[src/rtl/tt_scan_pkg.sv]
// Shared types and sizes for the truth-table scanner: FSM states, row count
// and the widths of the row index and settle counter.
package tt_scan_pkg;

    localparam int TT_ROWS  = 8;
    localparam int TT_IDX_W = 3;
    localparam int SETTLE_W = 8;

    typedef enum logic [1:0] {
        IDLE   = 2'd0,
        APPLY  = 2'd1,
        SAMPLE = 2'd2,
        DONE   = 2'd3
    } tt_state_e;

endpackage

[src/rtl/truth_table_scanner_if.sv]
// Control/result handshake plus the gate-side pins of the scanner.
// slave = scanner, master = whoever requests scans and hosts the gate.
interface truth_table_scanner_if;
    import tt_scan_pkg::*;

    logic                 start;
    logic [TT_ROWS-1:0]   expected;
    logic                 busy;
    logic                 done;
    logic [TT_ROWS-1:0]   table_out;
    logic                 match;
    logic                 dut_in1;
    logic                 dut_in2;
    logic                 dut_in3;
    logic                 dut_out;

    modport slave (
        input  start, expected, dut_out,
        output busy, done, table_out, match, dut_in1, dut_in2, dut_in3
    );

    modport master (
        output start, expected, dut_out,
        input  busy, done, table_out, match, dut_in1, dut_in2, dut_in3
    );

endinterface

[src/rtl/truth_table_scanner_sync2.sv]
// Two-flop synchroniser bringing the gate's asynchronous output into clk.
// Both stages reset to 0.
module sync2 (
    input  logic clk,
    input  logic rst_n,
    input  logic i_d,
    output logic o_q
);

    logic r_meta;
    logic r_sync;

    always_ff @(posedge clk or negedge rst_n) begin
        if (!rst_n) begin
            r_meta <= 1'b0;
            r_sync <= 1'b0;
        end else begin
            r_meta <= i_d;
            r_sync <= r_meta;
        end
    end

    assign o_q = r_sync;

endmodule

[src/rtl/truth_table_scanner.sv]
// Walks a 3-input gate through its 8 rows, samples the synchronised output
// after a settle delay and checks the assembled signature against a target.
module truth_table_scanner
    import tt_scan_pkg::*;
#(
    parameter int SETTLE_CYCLES = 4
) (
    input  logic                 clk,
    input  logic                 rst_n,
    truth_table_scanner_if.slave bus
);

    generate
        if (SETTLE_CYCLES < 2 || SETTLE_CYCLES > 255) begin : g_bad_settle
            $error("truth_table_scanner: SETTLE_CYCLES must be within 2..255");
        end
    endgenerate

    localparam logic [SETTLE_W-1:0] LP_CNT_LAST = SETTLE_W'(SETTLE_CYCLES - 1);
    localparam logic [TT_IDX_W-1:0] LP_IDX_LAST = TT_IDX_W'(TT_ROWS - 1);

    tt_state_e             r_state;
    logic [TT_IDX_W-1:0]   r_idx;
    logic [SETTLE_W-1:0]   r_cnt;
    logic [TT_ROWS-1:0]    r_exp;
    logic [TT_ROWS-1:0]    r_table;
    logic                  r_busy;
    logic                  r_done;
    logic                  r_match;

    logic                  w_out_sync;
    logic [TT_ROWS-1:0]    w_table_nxt;

    sync2 u_sync2 (
        .clk   (clk),
        .rst_n (rst_n),
        .i_d   (bus.dut_out),
        .o_q   (w_out_sync)
    );

    // Row 000 lands in the MSB so the signature reads like the library's hex names.
    always_comb begin
        w_table_nxt = r_table;
        w_table_nxt[LP_IDX_LAST - r_idx] = w_out_sync;
    end

    always_ff @(posedge clk or negedge rst_n) begin
        if (!rst_n) begin
            r_state <= IDLE;
            r_idx   <= '0;
            r_cnt   <= '0;
            r_exp   <= '0;
            r_table <= '0;
            r_busy  <= 1'b0;
            r_done  <= 1'b0;
            r_match <= 1'b0;
        end else begin
            case (r_state)
                IDLE: begin
                    if (bus.start) begin
                        r_exp   <= bus.expected;
                        r_table <= '0;
                        r_idx   <= '0;
                        r_cnt   <= '0;
                        r_busy  <= 1'b1;
                        r_match <= 1'b0;
                        r_state <= APPLY;
                    end
                end
                APPLY: begin
                    if (r_cnt == LP_CNT_LAST) begin
                        r_state <= SAMPLE;
                    end else begin
                        r_cnt <= r_cnt + 1'b1;
                    end
                end
                SAMPLE: begin
                    r_table <= w_table_nxt;
                    // Match is judged on the signature including the bit being written now.
                    if (r_idx == LP_IDX_LAST) begin
                        r_done  <= 1'b1;
                        r_match <= (w_table_nxt == r_exp);
                        r_state <= DONE;
                    end else begin
                        r_idx   <= r_idx + 1'b1;
                        r_cnt   <= '0;
                        r_state <= APPLY;
                    end
                end
                DONE: begin
                    r_done  <= 1'b0;
                    r_busy  <= 1'b0;
                    r_state <= IDLE;
                end
                default: begin
                    r_state <= IDLE;
                end
            endcase
        end
    end

    assign bus.dut_in1   = r_idx[2];
    assign bus.dut_in2   = r_idx[1];
    assign bus.dut_in3   = r_idx[0];
    assign bus.busy      = r_busy;
    assign bus.done      = r_done;
    assign bus.table_out = r_table;
    assign bus.match     = r_match;

endmodule

[src/flat_wrapper.sv]
// flat-port wrapper written by rule: the top's interface ports become plain ports
module truth_table_scanner_flat import tt_scan_pkg::*;
#(
    parameter int SETTLE_CYCLES = 4
)
  (clk, rst_n, bus_start, bus_expected, bus_dut_out, bus_busy, bus_done, bus_table_out, bus_match, bus_dut_in1, bus_dut_in2, bus_dut_in3);
  truth_table_scanner_if bus_i ();
  input  logic clk;
  input  logic rst_n;
  input wire logic [$bits(bus_i.start)-1:0] bus_start;
  input wire logic [$bits(bus_i.expected)-1:0] bus_expected;
  input wire logic [$bits(bus_i.dut_out)-1:0] bus_dut_out;
  output wire logic [$bits(bus_i.busy)-1:0] bus_busy;
  output wire logic [$bits(bus_i.done)-1:0] bus_done;
  output wire logic [$bits(bus_i.table_out)-1:0] bus_table_out;
  output wire logic [$bits(bus_i.match)-1:0] bus_match;
  output wire logic [$bits(bus_i.dut_in1)-1:0] bus_dut_in1;
  output wire logic [$bits(bus_i.dut_in2)-1:0] bus_dut_in2;
  output wire logic [$bits(bus_i.dut_in3)-1:0] bus_dut_in3;
  assign bus_i.start = bus_start;
  assign bus_i.expected = bus_expected;
  assign bus_i.dut_out = bus_dut_out;
  assign bus_busy = bus_i.busy;
  assign bus_done = bus_i.done;
  assign bus_table_out = bus_i.table_out;
  assign bus_match = bus_i.match;
  assign bus_dut_in1 = bus_i.dut_in1;
  assign bus_dut_in2 = bus_i.dut_in2;
  assign bus_dut_in3 = bus_i.dut_in3;
  truth_table_scanner #(.SETTLE_CYCLES(SETTLE_CYCLES)) u_core (.clk(clk), .rst_n(rst_n), .bus(bus_i));
endmodule
[config.mk]
export PLATFORM = ihp-sg13g2
export DESIGN_NAME = truth_table_scanner_flat
export DESIGN_NICKNAME = d
export VERILOG_FILES = /design/src/rtl/tt_scan_pkg.sv /design/src/rtl/truth_table_scanner_if.sv /design/src/rtl/truth_table_scanner_sync2.sv /design/src/rtl/truth_table_scanner.sv /design/src/flat_wrapper.sv
export SDC_FILE = /design/constraint.sdc
export NUM_CORES = 1
export LEC_CHECK = 0
export BUFFER_PORTS_ARGS = -buffer_cell sg13g2_buf_1
export CAP_MARGIN = 20
export CORE_ASPECT_RATIO = 1.4
export CORE_MARGIN = 24
export CORE_UTILIZATION = 51
export CTS_CLUSTER_DIAMETER = 60
export CTS_CLUSTER_SIZE = 4
export DETAILED_ROUTE_END_ITERATION = 7
export GPL_ROUTABILITY_DRIVEN = 0
export PLACE_DENSITY = 0.81
export SLEW_MARGIN = 15
export SYNTH_ARGS = -nofsm -noshare
export SYNTH_HDL_FRONTEND = slang
export SYNTH_SLANG_ARGS = --single-unit
[constraint.sdc]
create_clock -name clk -period 3.6 [get_ports clk]
set_clock_uncertainty 0.15 [all_clocks]
set_input_delay 0.54 -clock clk [delete_from_list [all_inputs] [get_ports clk]]
set_output_delay 0.54 -clock clk [all_outputs]
set_load 0.03 [all_outputs]
# After elaboration in Yosys (flattened, before gate mapping)
# Index checks and enable logic that the tools add are counted.
# classes
eq_ne	11
muxes	22
addsub	3
reduce_logical	14
magnitude_cmp	2
# ops
op	n
2-to-1 mux 8 bit	3
case mux 8 bit (3 select lines)	1
case mux 8 bit (2 select lines)	1
AND reduction 2 bit	5
adder 8 x 1 -> 8 bit (second input constant)	1
bitwise mux 8 bit	1
== test 8 x 2 -> 1 bit (second input constant)	1
== test 8 bit	1
case mux 2 bit (4 select lines)	1
2-to-1 mux 2 bit	3
2-to-1 mux 3 bit	2
!= test 2 bit (second input constant)	3
case mux 1 bit (2 select lines)	3
case mux 3 bit (2 select lines)	1
AND reduction 3 bit	2
nonzero test 2 bit	3
2-to-1 mux 1 bit	5
== test 2 bit (second input constant)	2
< comparator 3 x 4 -> 1 bit (second input constant)	1
!= test 2 x 1 -> 1 bit (second input constant)	2
AND reduction 4 bit	1
adder 3 x 1 -> 3 bit (second input constant)	1
demux 1 bit (select 3 bit)	1
== test 3 bit (second input constant)	1
other kinds (6)	6
# word_totals
reg_bits	34
in_bits	12
wordCells	62
output_inout_bits	14

# Longest topological paths before layout
# Gate-level depths: netlist of run 1.
# depth
word_depth	9
ltp_mapped	6
depth_no_buf	5

# Modules after synthesis
# A second synthesis of run 1 with hierarchy kept.
# hier_totals
hier_cells	198
area_unflattened_um2	3332.6
# by_module_without_submodules
mod	area_each_um2	cells_per_inst	instances	seq_area_each_um2
truth_table_scanner	3234.6	196	1	1567.6
sync2	98.0	2	1	98.0

# Worst setup path after synthesis of run 1
# Ideal clock, no wire load.
# synth_timing
path_type	register to register
startpoint	register u_core.r_idx[0]
endpoint	register u_core.r_match (netlist: u_core.bus.match)
arrival_time_ns	1.050
path_slack_ns	2.273
t_required_ns	3.323
synth_period_minus_slack_ns	1.327
n_path_buf	0
setup_ns	0.127
stages_incl_launch_ff	6
path_cell_list	dfrbpq_1 -> nand4_1 -> nor3_2 -> nand3_1 -> or4_1 -> o21ai_1
# synth_between
elab_chain_cells	9
word_cells_on_any_way	13
classes_between	add/sub (1); order compare (2); eq/ne (3); mux (5); reduce/logical (2)
# synth_lines
element	line	rtl
start: declaration	truth_table_scanner.sv:23	logic [TT_IDX_W-1:0] r_idx;
start signal: assignment	truth_table_scanner.sv:85	r_idx <= r_idx + 1'b1;
subtractor 3 bit	truth_table_scanner.sv:44	w_table_nxt[LP_IDX_LAST - r_idx] = w_out_sync;
< comparator 3 x 4 -> 1 bit (implied by the code) / >= comparator 3 x 1 -> 1 bit (equally long branches)	truth_table_scanner.sv:44	
logical AND 1 bit (implied by the code)	truth_table_scanner.sv:44	
2-to-1 mux 1 bit (implied by the code)	truth_table_scanner.sv:44	
demux 1 bit (select 3 bit)	truth_table_scanner.sv:44	
bitwise mux 8 bit	truth_table_scanner.sv:44	
== test 8 bit	truth_table_scanner.sv:82	r_match <= (w_table_nxt == r_exp);
2-to-1 mux 1 bit	truth_table_scanner.sv:80	if (r_idx == LP_IDX_LAST) begin
case mux 1 bit (2 select lines)	truth_table_scanner.sv:58	case (r_state)
end signal: assignment	truth_table_scanner.sv:82	
end: declaration	truth_table_scanner.sv:29	logic r_match;
# Several ways; a longest one is shown, not always the timed one. The select of a mux whose other input is x is not followed.
# A chain may end at the register's enable or synchronous reset.

# Worst setup path in the final report of run 1
# layout_timing
startpoint	register u_core.r_idx[0]
endpoint	output port bus_dut_in3
# layout_lines
element	line	rtl
end: declaration	flat_wrapper.sv:19	output wire logic [$bits(bus_i.dut_in3)-1:0] bus_dut_in3;
# No word-level cell between the ends.

==> summary.txt, run 1 <==
Min path
  – Hold crit path type: flop to flop
  – Hold_sp: u_core.u_sync2.r_meta
  – Worst Hold Depth: 0
  – WHS Endpoint: u_core.u_sync2.o_q

Global routing
  – GRT Residual Overflow: 0
  – Largest net degree at the start of global routing: 9
  – Vias in the first global route: 1390
  – First-pass GRT wire length: 8860 um
  – Initial antenna violation count: 0
  – Total GRT Usage: 5.15%

Timing
  – Final min period: 1.64 ns
  – Fmax: 0.611 GHz
  – Worst-case hold slack: 0.0442 ns
  – Worst Max-Slew Pin Slew: 0.347 ns
  – Hold Fails Final Rpt: 0
  – Max-fanout violation count: 0
  – Setup-failing EPs final: 0
  – Slew headroom: 86.2%
  – RSZ-0062 raised after global routing: no
  – Final TNS setup: 0 ns
  – Final-report max-slew violation count: 0
  – Part of the cycle the worst path needs: 45.4%

Critical path
  – Crit Reg-Reg Startpoint: u_core.r_state[1]
  – Worst reg2reg path endpoint: u_core.r_cnt[7]
  – Critical Path Sink Type: output pin
  – Buf/Inv on CP: 3
  – CP Max Fanout: 7
  – CP dominant cell by count: buf_1
  – Worst r2r path cells: 7
  – Crit path DAT: 0.95 ns
  – WS Path Type: flop to output pin
  – Critical-path cell list: buf_1 -> buf_1 -> buf_1
  – Max incr delay on CP: 0.21 ns
  – Highest-delay cell along the critical path: dfrbpq_1
  – CP Launch Type: flop
  – Worst reg-to-reg setup slack: 2.03 ns
  – Worst EP required: 2.91 ns
  – Delay-heaviest family, CP: buffers and inverters

Pwr
  – Max IR drop VDD: 2.55 mV
  – Power Internal: 0.881 mW
  – Total power: 1.21 mW
  – Clock Power Share: 15.4%
  – Leakage: 154 nW
  – Pwr/cell area: 344 nW/um^2
  – Psw: 0.327 mW
  – Seq pwr share: 58.7%
  – Switch share: 27.0%
  – Logic pwr share: 26.0%

Placement
  – DPL Wire Length: 4370 um
  – Port Buf Inserts: 25
  – Cell total after placement: 210

Clock network
  – Hold Buf Count CTS: 0
  – CTS tree: done
  – TritonCTS buffer count: 9
  – Clock root buffer: buf_4
  – Post-CTS Setup Bufs: 0
  – Sink Count: 34
  – Worst-skew pair later-pin latency: 0.22 ns
  – Post-cts gate resize count: 0
  – Clock transition at path regs: 0.04 ns
  – Clock Tree Buf Depth: 2
  – Max H-tree Level: 3

Detailed routing
  – Vias/cell: 6.32
  – DRT Metal2 WL: 3200 um
  – WL Metal3: 2210 um
  – Wire per inst: 24.8 um
  – Post-route DRC: 0
  – Metal4 routed WL: 158 um
  – Antenna Nets Post-Route: 0
  – Pre-Repair DR Iteration Count: 4
  – DRT iter0 DRCs: 172
  – Vias: 1423
  – Total Wirelength: 5570 um

Job
  – Max cap viols: 0

Floorplan
  – Initial core utilization: 54.7%
  – Die area: 16100 um^2
  – Core box area: 5760 um^2
  – TAP cells: 0
  – FP Rows: 23
  – Width of the die: 114 um
  – Die H: 141 um
  – Ports: 26

Layout
  – Share of cells above drive strength 1: 4.89%
  – Most frequent cells in the layout: buf_1, dfrbpq_1, inv_1, o21ai_1, nand2_1
  – Commonest non-fill, non-tap cell in the layout: buf_1
  – Antenna cells: 0
  – Area delta synth->final: 11.5%
  – Storage element area: 1670 um^2
  – Non-filler cells, final: 225
  – Fill count: 313
  – Multi-input gate area: 1350 um^2
  – Final nets: 233

Synth
  – Syn nets: 192
  – Syn avg cell area: 17.5 um^2
  – Unique masters post-synth: 27
  – Mapped Cells: 180
  – Seq/Total Area, Yosys: 52.9%
  – Mapped Area: 3150 um^2
  – Yosys warns: 1
  – Post-synthesis register bit count: 34

Run status
  – Status: finished, final reports clean
## per-layer routing
layer	vias to the layer above	global-route usage, %	part of all wire, %
Metal5	-	0	0
Metal4	0	0	2.8
Metal3	34	6.99	40
Metal2	657	14.4	57
Metal1	732	-	-
## cells by family (layout without fill, tap and decap cells)
group                     Yosys count  after routing  share of synthesized area (%)
xor gates and xnor gates           12             12                           5.53
and+or+nand+nor                    71             71                           20.5
AOI/OAI and AO/OA                  32             32                           9.90
DFF                                34             34                           52.9
muxes                              12             12                           6.92
buffers and inverters              19             64                           4.27
## layout make-up
class	instances	area share [%]
clock buffer	9	3.72
sequential	34	47.5
timing repair buffer	36	7.45
multi-input combinational	127	38.4
inverter	13	2.02
clock inverter	6	0.931
## flip-flops by register name, summed over array words and instances (netlist names), 2 cells and up
| name | flops |
|---|---|
| u_core.r_state | 2 |
| u_core.r_exp | 8 |
| u_core.r_idx | 3 |
| u_core.r_cnt | 8 |
| u_core.bus.table_out | 8 |
## cell usage after synthesis (all sizes together)
cell type,n,share of area (%)
nand2b,11,3.2
xnor2,4,1.8
nand4,3,1.0
nor4,1,0.35
o21ai,19,5.5
nor2b,4,1.2
or3,1,0.40
mux2,12,6.9
xor2,8,3.7
dfrbpq,34,53
inv,13,2.2
nand3b,4,1.6
a22oi,10,3.4
or4,1,0.46
buf,6,2.0
and4,1,0.46
nor3,1,0.52
and2,1,0.29
or2,3,0.86
nor2,11,2.7
a21o,1,0.40
nand3,14,4.0
a21oi,2,0.58
nand2,15,3.5
## worst max-delay path by stage
stage	from	endpoint	slack, ns	depth (start not counted)
after floorplan	u_core.r_idx[0]	u_core.bus.match	2.27	5
after global placement	rst_n	u_core.bus.table_out[7]	2.08	3
after detailed placement	rst_n	u_core.bus.table_out[7]	2.05	3
after CTS	u_core.r_idx[0]	bus_dut_in3	1.96	3
after global routing	u_core.r_idx[0]	bus_dut_in3	1.88	3
final	u_core.r_idx[0]	bus_dut_in3	1.96	3
## power by group through the flow
| stage | Clock (mW) | Combinational, mW | Sequential, mW |
|---|---|---|---|
| after floorplan | 0 | 0.222 | 0.721 |
| after global placement | 0 | 0.308 | 0.712 |
| after detailed placement | 0 | 0.311 | 0.715 |
| after CTS | 0.191 | 0.316 | 0.708 |
| after global routing | 0.209 | 0.348 | 0.717 |
| final | 0.186 | 0.313 | 0.709 |
## stage by stage
| step | utilization [%] | setup WS (ns) | instance area, um^2 |
|---|---|---|---|
| 2_1_floorplan | - | 2.27 | 3150 |
| 3_3_place_gp | 58.1 | 2.08 | 3350 |
| 3_5_place_dp | 58.1 | 2.05 | 3350 |
| 4_1_cts | 60.9 | 1.96 | 3510 |
| 5_1_grt | 60.9 | 1.88 | 3510 |
| 6_report | 60.9 | 1.96 | 3510 |
Note: power is estimated with default switching activity, not from simulation.
==> run 2, diff against run 1 <==
- clock period: 3.6 -> 1.6 ns (I/O delays scaled with it)
==> summary.txt, run 2 (synthesized netlist as in run 1, its figures left out) <==
Timing
  – Final TNS setup: 0 ns
  – Worst-case hold slack: 0.0468 ns
  – Final-report max-slew violation count: 0
  – Fmax: 0.750 GHz
  – Slew headroom: 89.6%
  – Max-fanout violation count: 0
  – Worst Max-Slew Pin Slew: 0.261 ns
  – Final min period: 1.33 ns
  – Final worst setup slack: 0.266 ns
  – Setup-failing EPs final: 0
  – RSZ-0062 raised after global routing: no
  – Part of the cycle the worst path needs: 83.4%
  – Hold Fails Final Rpt: 0

Critical path
  – Critical Path Sink Type: output pin
  – Crit Reg-Reg Startpoint: u_core.r_state[0]
  – Worst setup endpoint: bus_dut_in2
  – Worst r2r path cells: 5
  – Worst reg-to-reg setup slack: 0.27 ns
  – Worst setup path startpoint: u_core.r_idx[1]
  – WS Path Type: flop to output pin
  – CP Launch Type: flop
  – CP Max Fanout: 6
  – Worst reg2reg path endpoint: u_core.r_cnt[6]
  – Crit path DAT: 0.94 ns
  – Worst EP required: 1.21 ns

Placement
  – Dpl cell area: 3370 um^2
  – DPL Wire Length: 4240 um
  – Port Buf Inserts: 25
  – Worst slack, placed: 0.305 ns

Clock network
  – Clock transition at path regs: 0.04 ns
  – Sink Count: 34
  – TritonCTS buffer count: 9
  – Hold Buf Count CTS: 1
  – Post-CTS Setup Bufs: 0
  – CTS tree: done
  – Worst-skew pair later-pin latency: 0.22 ns
  – Max H-tree Level: 3
  – Post-cts gate resize count: 0
  – Clock root buffer: buf_4
  – Clock Tree Buf Depth: 2

Pwr
  – Pwr/cell area: 763 nW/um^2
  – Leakage: 156 nW
  – Max IR drop VDD: 9.18 mV

Detailed routing
  – Vias/cell: 6.12
  – Post-route DRC: 0
  – Total Wirelength: 5400 um
  – Antenna Nets Post-Route: 0
  – Pre-Repair DR Iteration Count: 4
  – DRT iter0 DRCs: 133
  – Vias: 1401
  – Wire per inst: 23.6 um

Layout
  – Most frequent cells in the layout: buf_1, dfrbpq_1, inv_1, o21ai_1, nand2_1
  – Finished Cell Area: 3550 um^2
  – Share of cells above drive strength 1: 5.68%
  – Fill count: 297
  – Antenna cells: 0
  – Final nets: 237
  – Area delta synth->final: 12.8%
  – Commonest non-fill, non-tap cell in the layout: buf_1

Floorplan
  – Initial core utilization: 54.7%
  – Width of the die: 114 um
  – FP Rows: 23
  – Core box area: 5760 um^2
  – TAP cells: 0
  – Die H: 141 um
  – Ports: 26
  – Die area: 16100 um^2

Job
  – Max cap viols: 0

Global routing
  – Initial antenna violation count: 0
  – First-pass GRT wire length: 8640 um
  – Vias in the first global route: 1361
  – Total GRT Usage: 4.96%
  – GRT Residual Overflow: 0
  – Largest net degree at the start of global routing: 9

Run status
  – Status: finished, final reports clean

Min path
  – Hold crit path type: flop to flop
run 2: changes by cell type in the layout (fill, tap and decap cells not counted):
cell | previous run | this run
buf_1 | 36 | 37
dlygate4sd3_1 | 0 | 1
buf_2 | 0 | 2
run 2: report_power, final:
| part | total [mW] | switching, mW | internal (mW) |
|---|---|---|---|
| registers | 1.59 | 0.132 | 1.46 |
| clock network | 0.416 | 0.199 | 0.217 |
| logic | 0.704 | 0.393 | 0.312 |
| total | 2.71 | 0.724 | 1.99 |
run 2: final cells by class:
| class | count | area, um^2 | area share [%] |
|---|---|---|---|
| Clock buffer | 9 | 131 | 3.68 |
| Clock inverter | 6 | 32.7 | 0.920 |
| Inverter | 13 | 70.8 | 1.99 |
| Multi-Input combinational cell | 127 | 1350 | 38.0 |
| Sequential cell | 34 | 1670 | 46.9 |
| Timing Repair Buffer | 40 | 303 | 8.53 |
run 2: routing by layer:
layer   share of wire (%)  track usage (%)  wire length [um]  up-vias
Metal1                  -                -                 -      740
Metal2                 55             13.3              2980      622
Metal3                 41             7.13              2230       39
Metal4                3.4           0.0874               185        0
Metal5                  0                0                 0        -
run 2: worst min-delay path by stage:
| stage | from | to | slack, ns | depth (start not counted) |
|---|---|---|---|---|
| 2_1_floorplan | u_core.u_sync2.r_meta | u_core.u_sync2.o_q | 0.03 | 0 |
| 3_3_place_gp | u_core.u_sync2.r_meta | u_core.u_sync2.o_q | 0.03 | 0 |
| 3_5_place_dp | u_core.u_sync2.r_meta | u_core.u_sync2.o_q | 0.03 | 0 |
| 4_1_cts | bus_expected[6] | u_core.r_exp[6] | 0.04 | 2 |
| 5_1_grt | bus_expected[6] | u_core.r_exp[6] | 0.03 | 2 |
| 6_report | u_core.u_sync2.r_meta | u_core.u_sync2.o_q | 0.05 | 0 |
run 2: metrics by stage:
| step | power [mW] | std cells | util (%) |
|---|---|---|---|
| 4_1_cts | 2.73 | 229 | 61.7 |
| 6_report | 2.71 | 229 | 61.7 |
| 5_1_grt | 2.85 | 229 | 61.7 |
| 2_1_floorplan | 2.12 | 180 | - |
| 3_3_place_gp | 2.29 | 213 | 58.5 |
| 3_5_place_dp | 2.30 | 213 | 58.5 |
run 2: critical path, stage by stage, from the launching register on:
cell and delay, ns:
dfrbpq_1 0.25, buf_1 0.16, buf_1 0.15, buf_1 0.18
==> run 3, diff against run 2 <==
- PLACE_DENSITY: 0.81 -> 0.84
- clock period: 1.6 -> 1.11 ns (I/O delays scaled with it)
==> summary.txt, run 3 (synthesized netlist as in run 1, its figures left out) <==
Layout
  – Area delta synth->final: 31.5%
  – Final nets: 278
  – Finished Cell Area: 4140 um^2
  – Multi-input gate area: 1390 um^2
  – Non-filler cells, final: 271
  – Antenna cells: 0
  – Most frequent cells in the layout: buf_1, dfrbpq_1, o21ai_1
  – Finished Core Util: 71.9%
  – Share of cells above drive strength 1: 15.5%
  – Commonest non-fill, non-tap cell in the layout: buf_1
  – Fill count: 243
  – Storage element area: 1670 um^2

Floorplan
  – FP Rows: 23
  – TAP cells: 0
  – Width of the die: 114 um
  – Die area: 16100 um^2
  – Die H: 141 um
  – Initial core utilization: 54.7%
  – Core box area: 5760 um^2
  – Ports: 26

Detailed routing
  – Metal4 routed WL: 381 um
  – Pre-Repair DR Iteration Count: 4
  – WL Metal3: 2360 um
  – Antenna Nets Post-Route: 0
  – DRT Metal2 WL: 3610 um
  – Vias: 1603
  – Post-route DRC: 0
  – Total Wirelength: 6350 um
  – Wire per inst: 23.4 um
  – DRT iter0 DRCs: 170
  – Vias/cell: 5.92

Critical path
  – Worst reg-to-reg setup slack: -0.07 ns
  – Highest-delay cell along the critical path: dfrbpq_2
  – Delay-heaviest family, CP: simple AND/OR/NAND/NOR gates
  – Critical-path cell list: buf_8 -> or2_1 -> o21ai_1 -> o21ai_1 -> or4_1 -> o21ai_1
  – Worst setup path startpoint: u_core.r_idx[2]
  – Worst r2r path cells: 6
  – CP dominant cell by count: o21ai_1
  – WS Path Type: flop to flop
  – Stages on worst setup path: 6
  – Crit Reg-Reg Startpoint: u_core.r_idx[2]
  – CP Max Fanout: 5
  – Max incr delay on CP: 0.21 ns
  – CP Launch Type: flop
  – Critical Path Sink Type: flop
  – Buf/Inv on CP: 1
  – Crit path DAT: 1.13 ns
  – Worst EP required: 1.06 ns

Placement
  – Port Buf Inserts: 25
  – Cell total after placement: 236
  – DPL Wire Length: 4560 um
  – Dpl cell area: 3660 um^2

Pwr
  – Leakage: 136 nW
  – Pwr/cell area: 1030 nW/um^2
  – Max IR drop VDD: 15.0 mV

Global routing
  – GRT Residual Overflow: 0
  – Largest net degree at the start of global routing: 9
  – Total GRT Usage: 5.41%
  – Vias in the first global route: 1455
  – Initial antenna violation count: 0
  – First-pass GRT wire length: 9230 um

Timing
  – Max-fanout violation count: 0
  – Final worst setup slack: -0.0748 ns
  – Worst Max-Slew Pin Slew: 0.281 ns
  – Final min period: 1.18 ns
  – Part of the cycle the worst path needs: 107%
  – RSZ-0062 raised after global routing: yes
  – Hold Fails Final Rpt: 0
  – Final TNS setup: -0.149 ns
  – Final-report max-slew violation count: 0
  – Fmax: 0.844 GHz
  – Worst-case hold slack: 0.0422 ns
  – Slew headroom: 88.8%
  – Setup-failing EPs final: 4

Clock network
  – Clock Tree Buf Depth: 2
  – Clock root buffer: buf_4
  – Max H-tree Level: 3
  – TritonCTS buffer count: 9
  – Worst-skew pair later-pin latency: 0.22 ns
  – CTS tree: done
  – Sink Count: 34
  – Clock transition at path regs: 0.04 ns

Min path
  – Hold_sp: u_core.u_sync2.r_meta
  – Worst Hold Depth: 0
  – Hold crit path type: flop to flop

Run status
  – Failing checks: setup timing
  – Status: finished with violations

Job
  – Max cap viols: 0
[run 3: per-layer routing]
metal   share of wire [%]  up-vias  GRT usage (%)
Metal4                6.0        0              0
Metal3                 37       78           7.01
Metal1                  -      824              -
Metal5                  0        -              0
Metal2                 57      701           15.5
[run 3: worst paths after layout]
check / endpoint
min: u_core.u_sync2.o_q
min in group asynchronous: u_core.u_sync2.o_q
max in group asynchronous: u_core.bus.table_out[3]
min reg2reg: u_core.u_sync2.o_q
max: u_core.bus.match
max reg2reg: u_core.bus.match
[run 3: per-stage QoR]
| step | setup WS, ns | power (mW) |
|---|---|---|
| global route | -0.149 | 4.46 |
| global placement | 0.0101 | 3.46 |
| floorplan | -0.0881 | 3.07 |
| detailed placement | -0.0596 | 3.52 |
| CTS | -0.0480 | 4.15 |
| finish | -0.0748 | 4.25 |
[run 3: final cells by class]
cell class                      count  share of cell area [%]
Clock inverter                      6                   0.789
Inverter                           13                    1.75
Clock buffer                       10                    3.33
Multi-Input combinational cell    127                    33.6
Sequential cell                    34                    40.4
Timing Repair Buffer               81                    20.1
[run 3: timing repair]
item | in CTS | in global routing
setup buffers | 0 | 11
hold buffers | 8 | 1
gates resized for setup | 2 | 19
endpoints found under the hold margin | 8 | 1
endpoints found under the setup margin | 17 | 29
pin swaps | 2 | 19
[run 3: report_power, final]
part	total [mW]	internal, mW	switching, mW
clock network	0.616	0.323	0.293
registers	2.29	2.11	0.185
logic	1.34	0.654	0.686
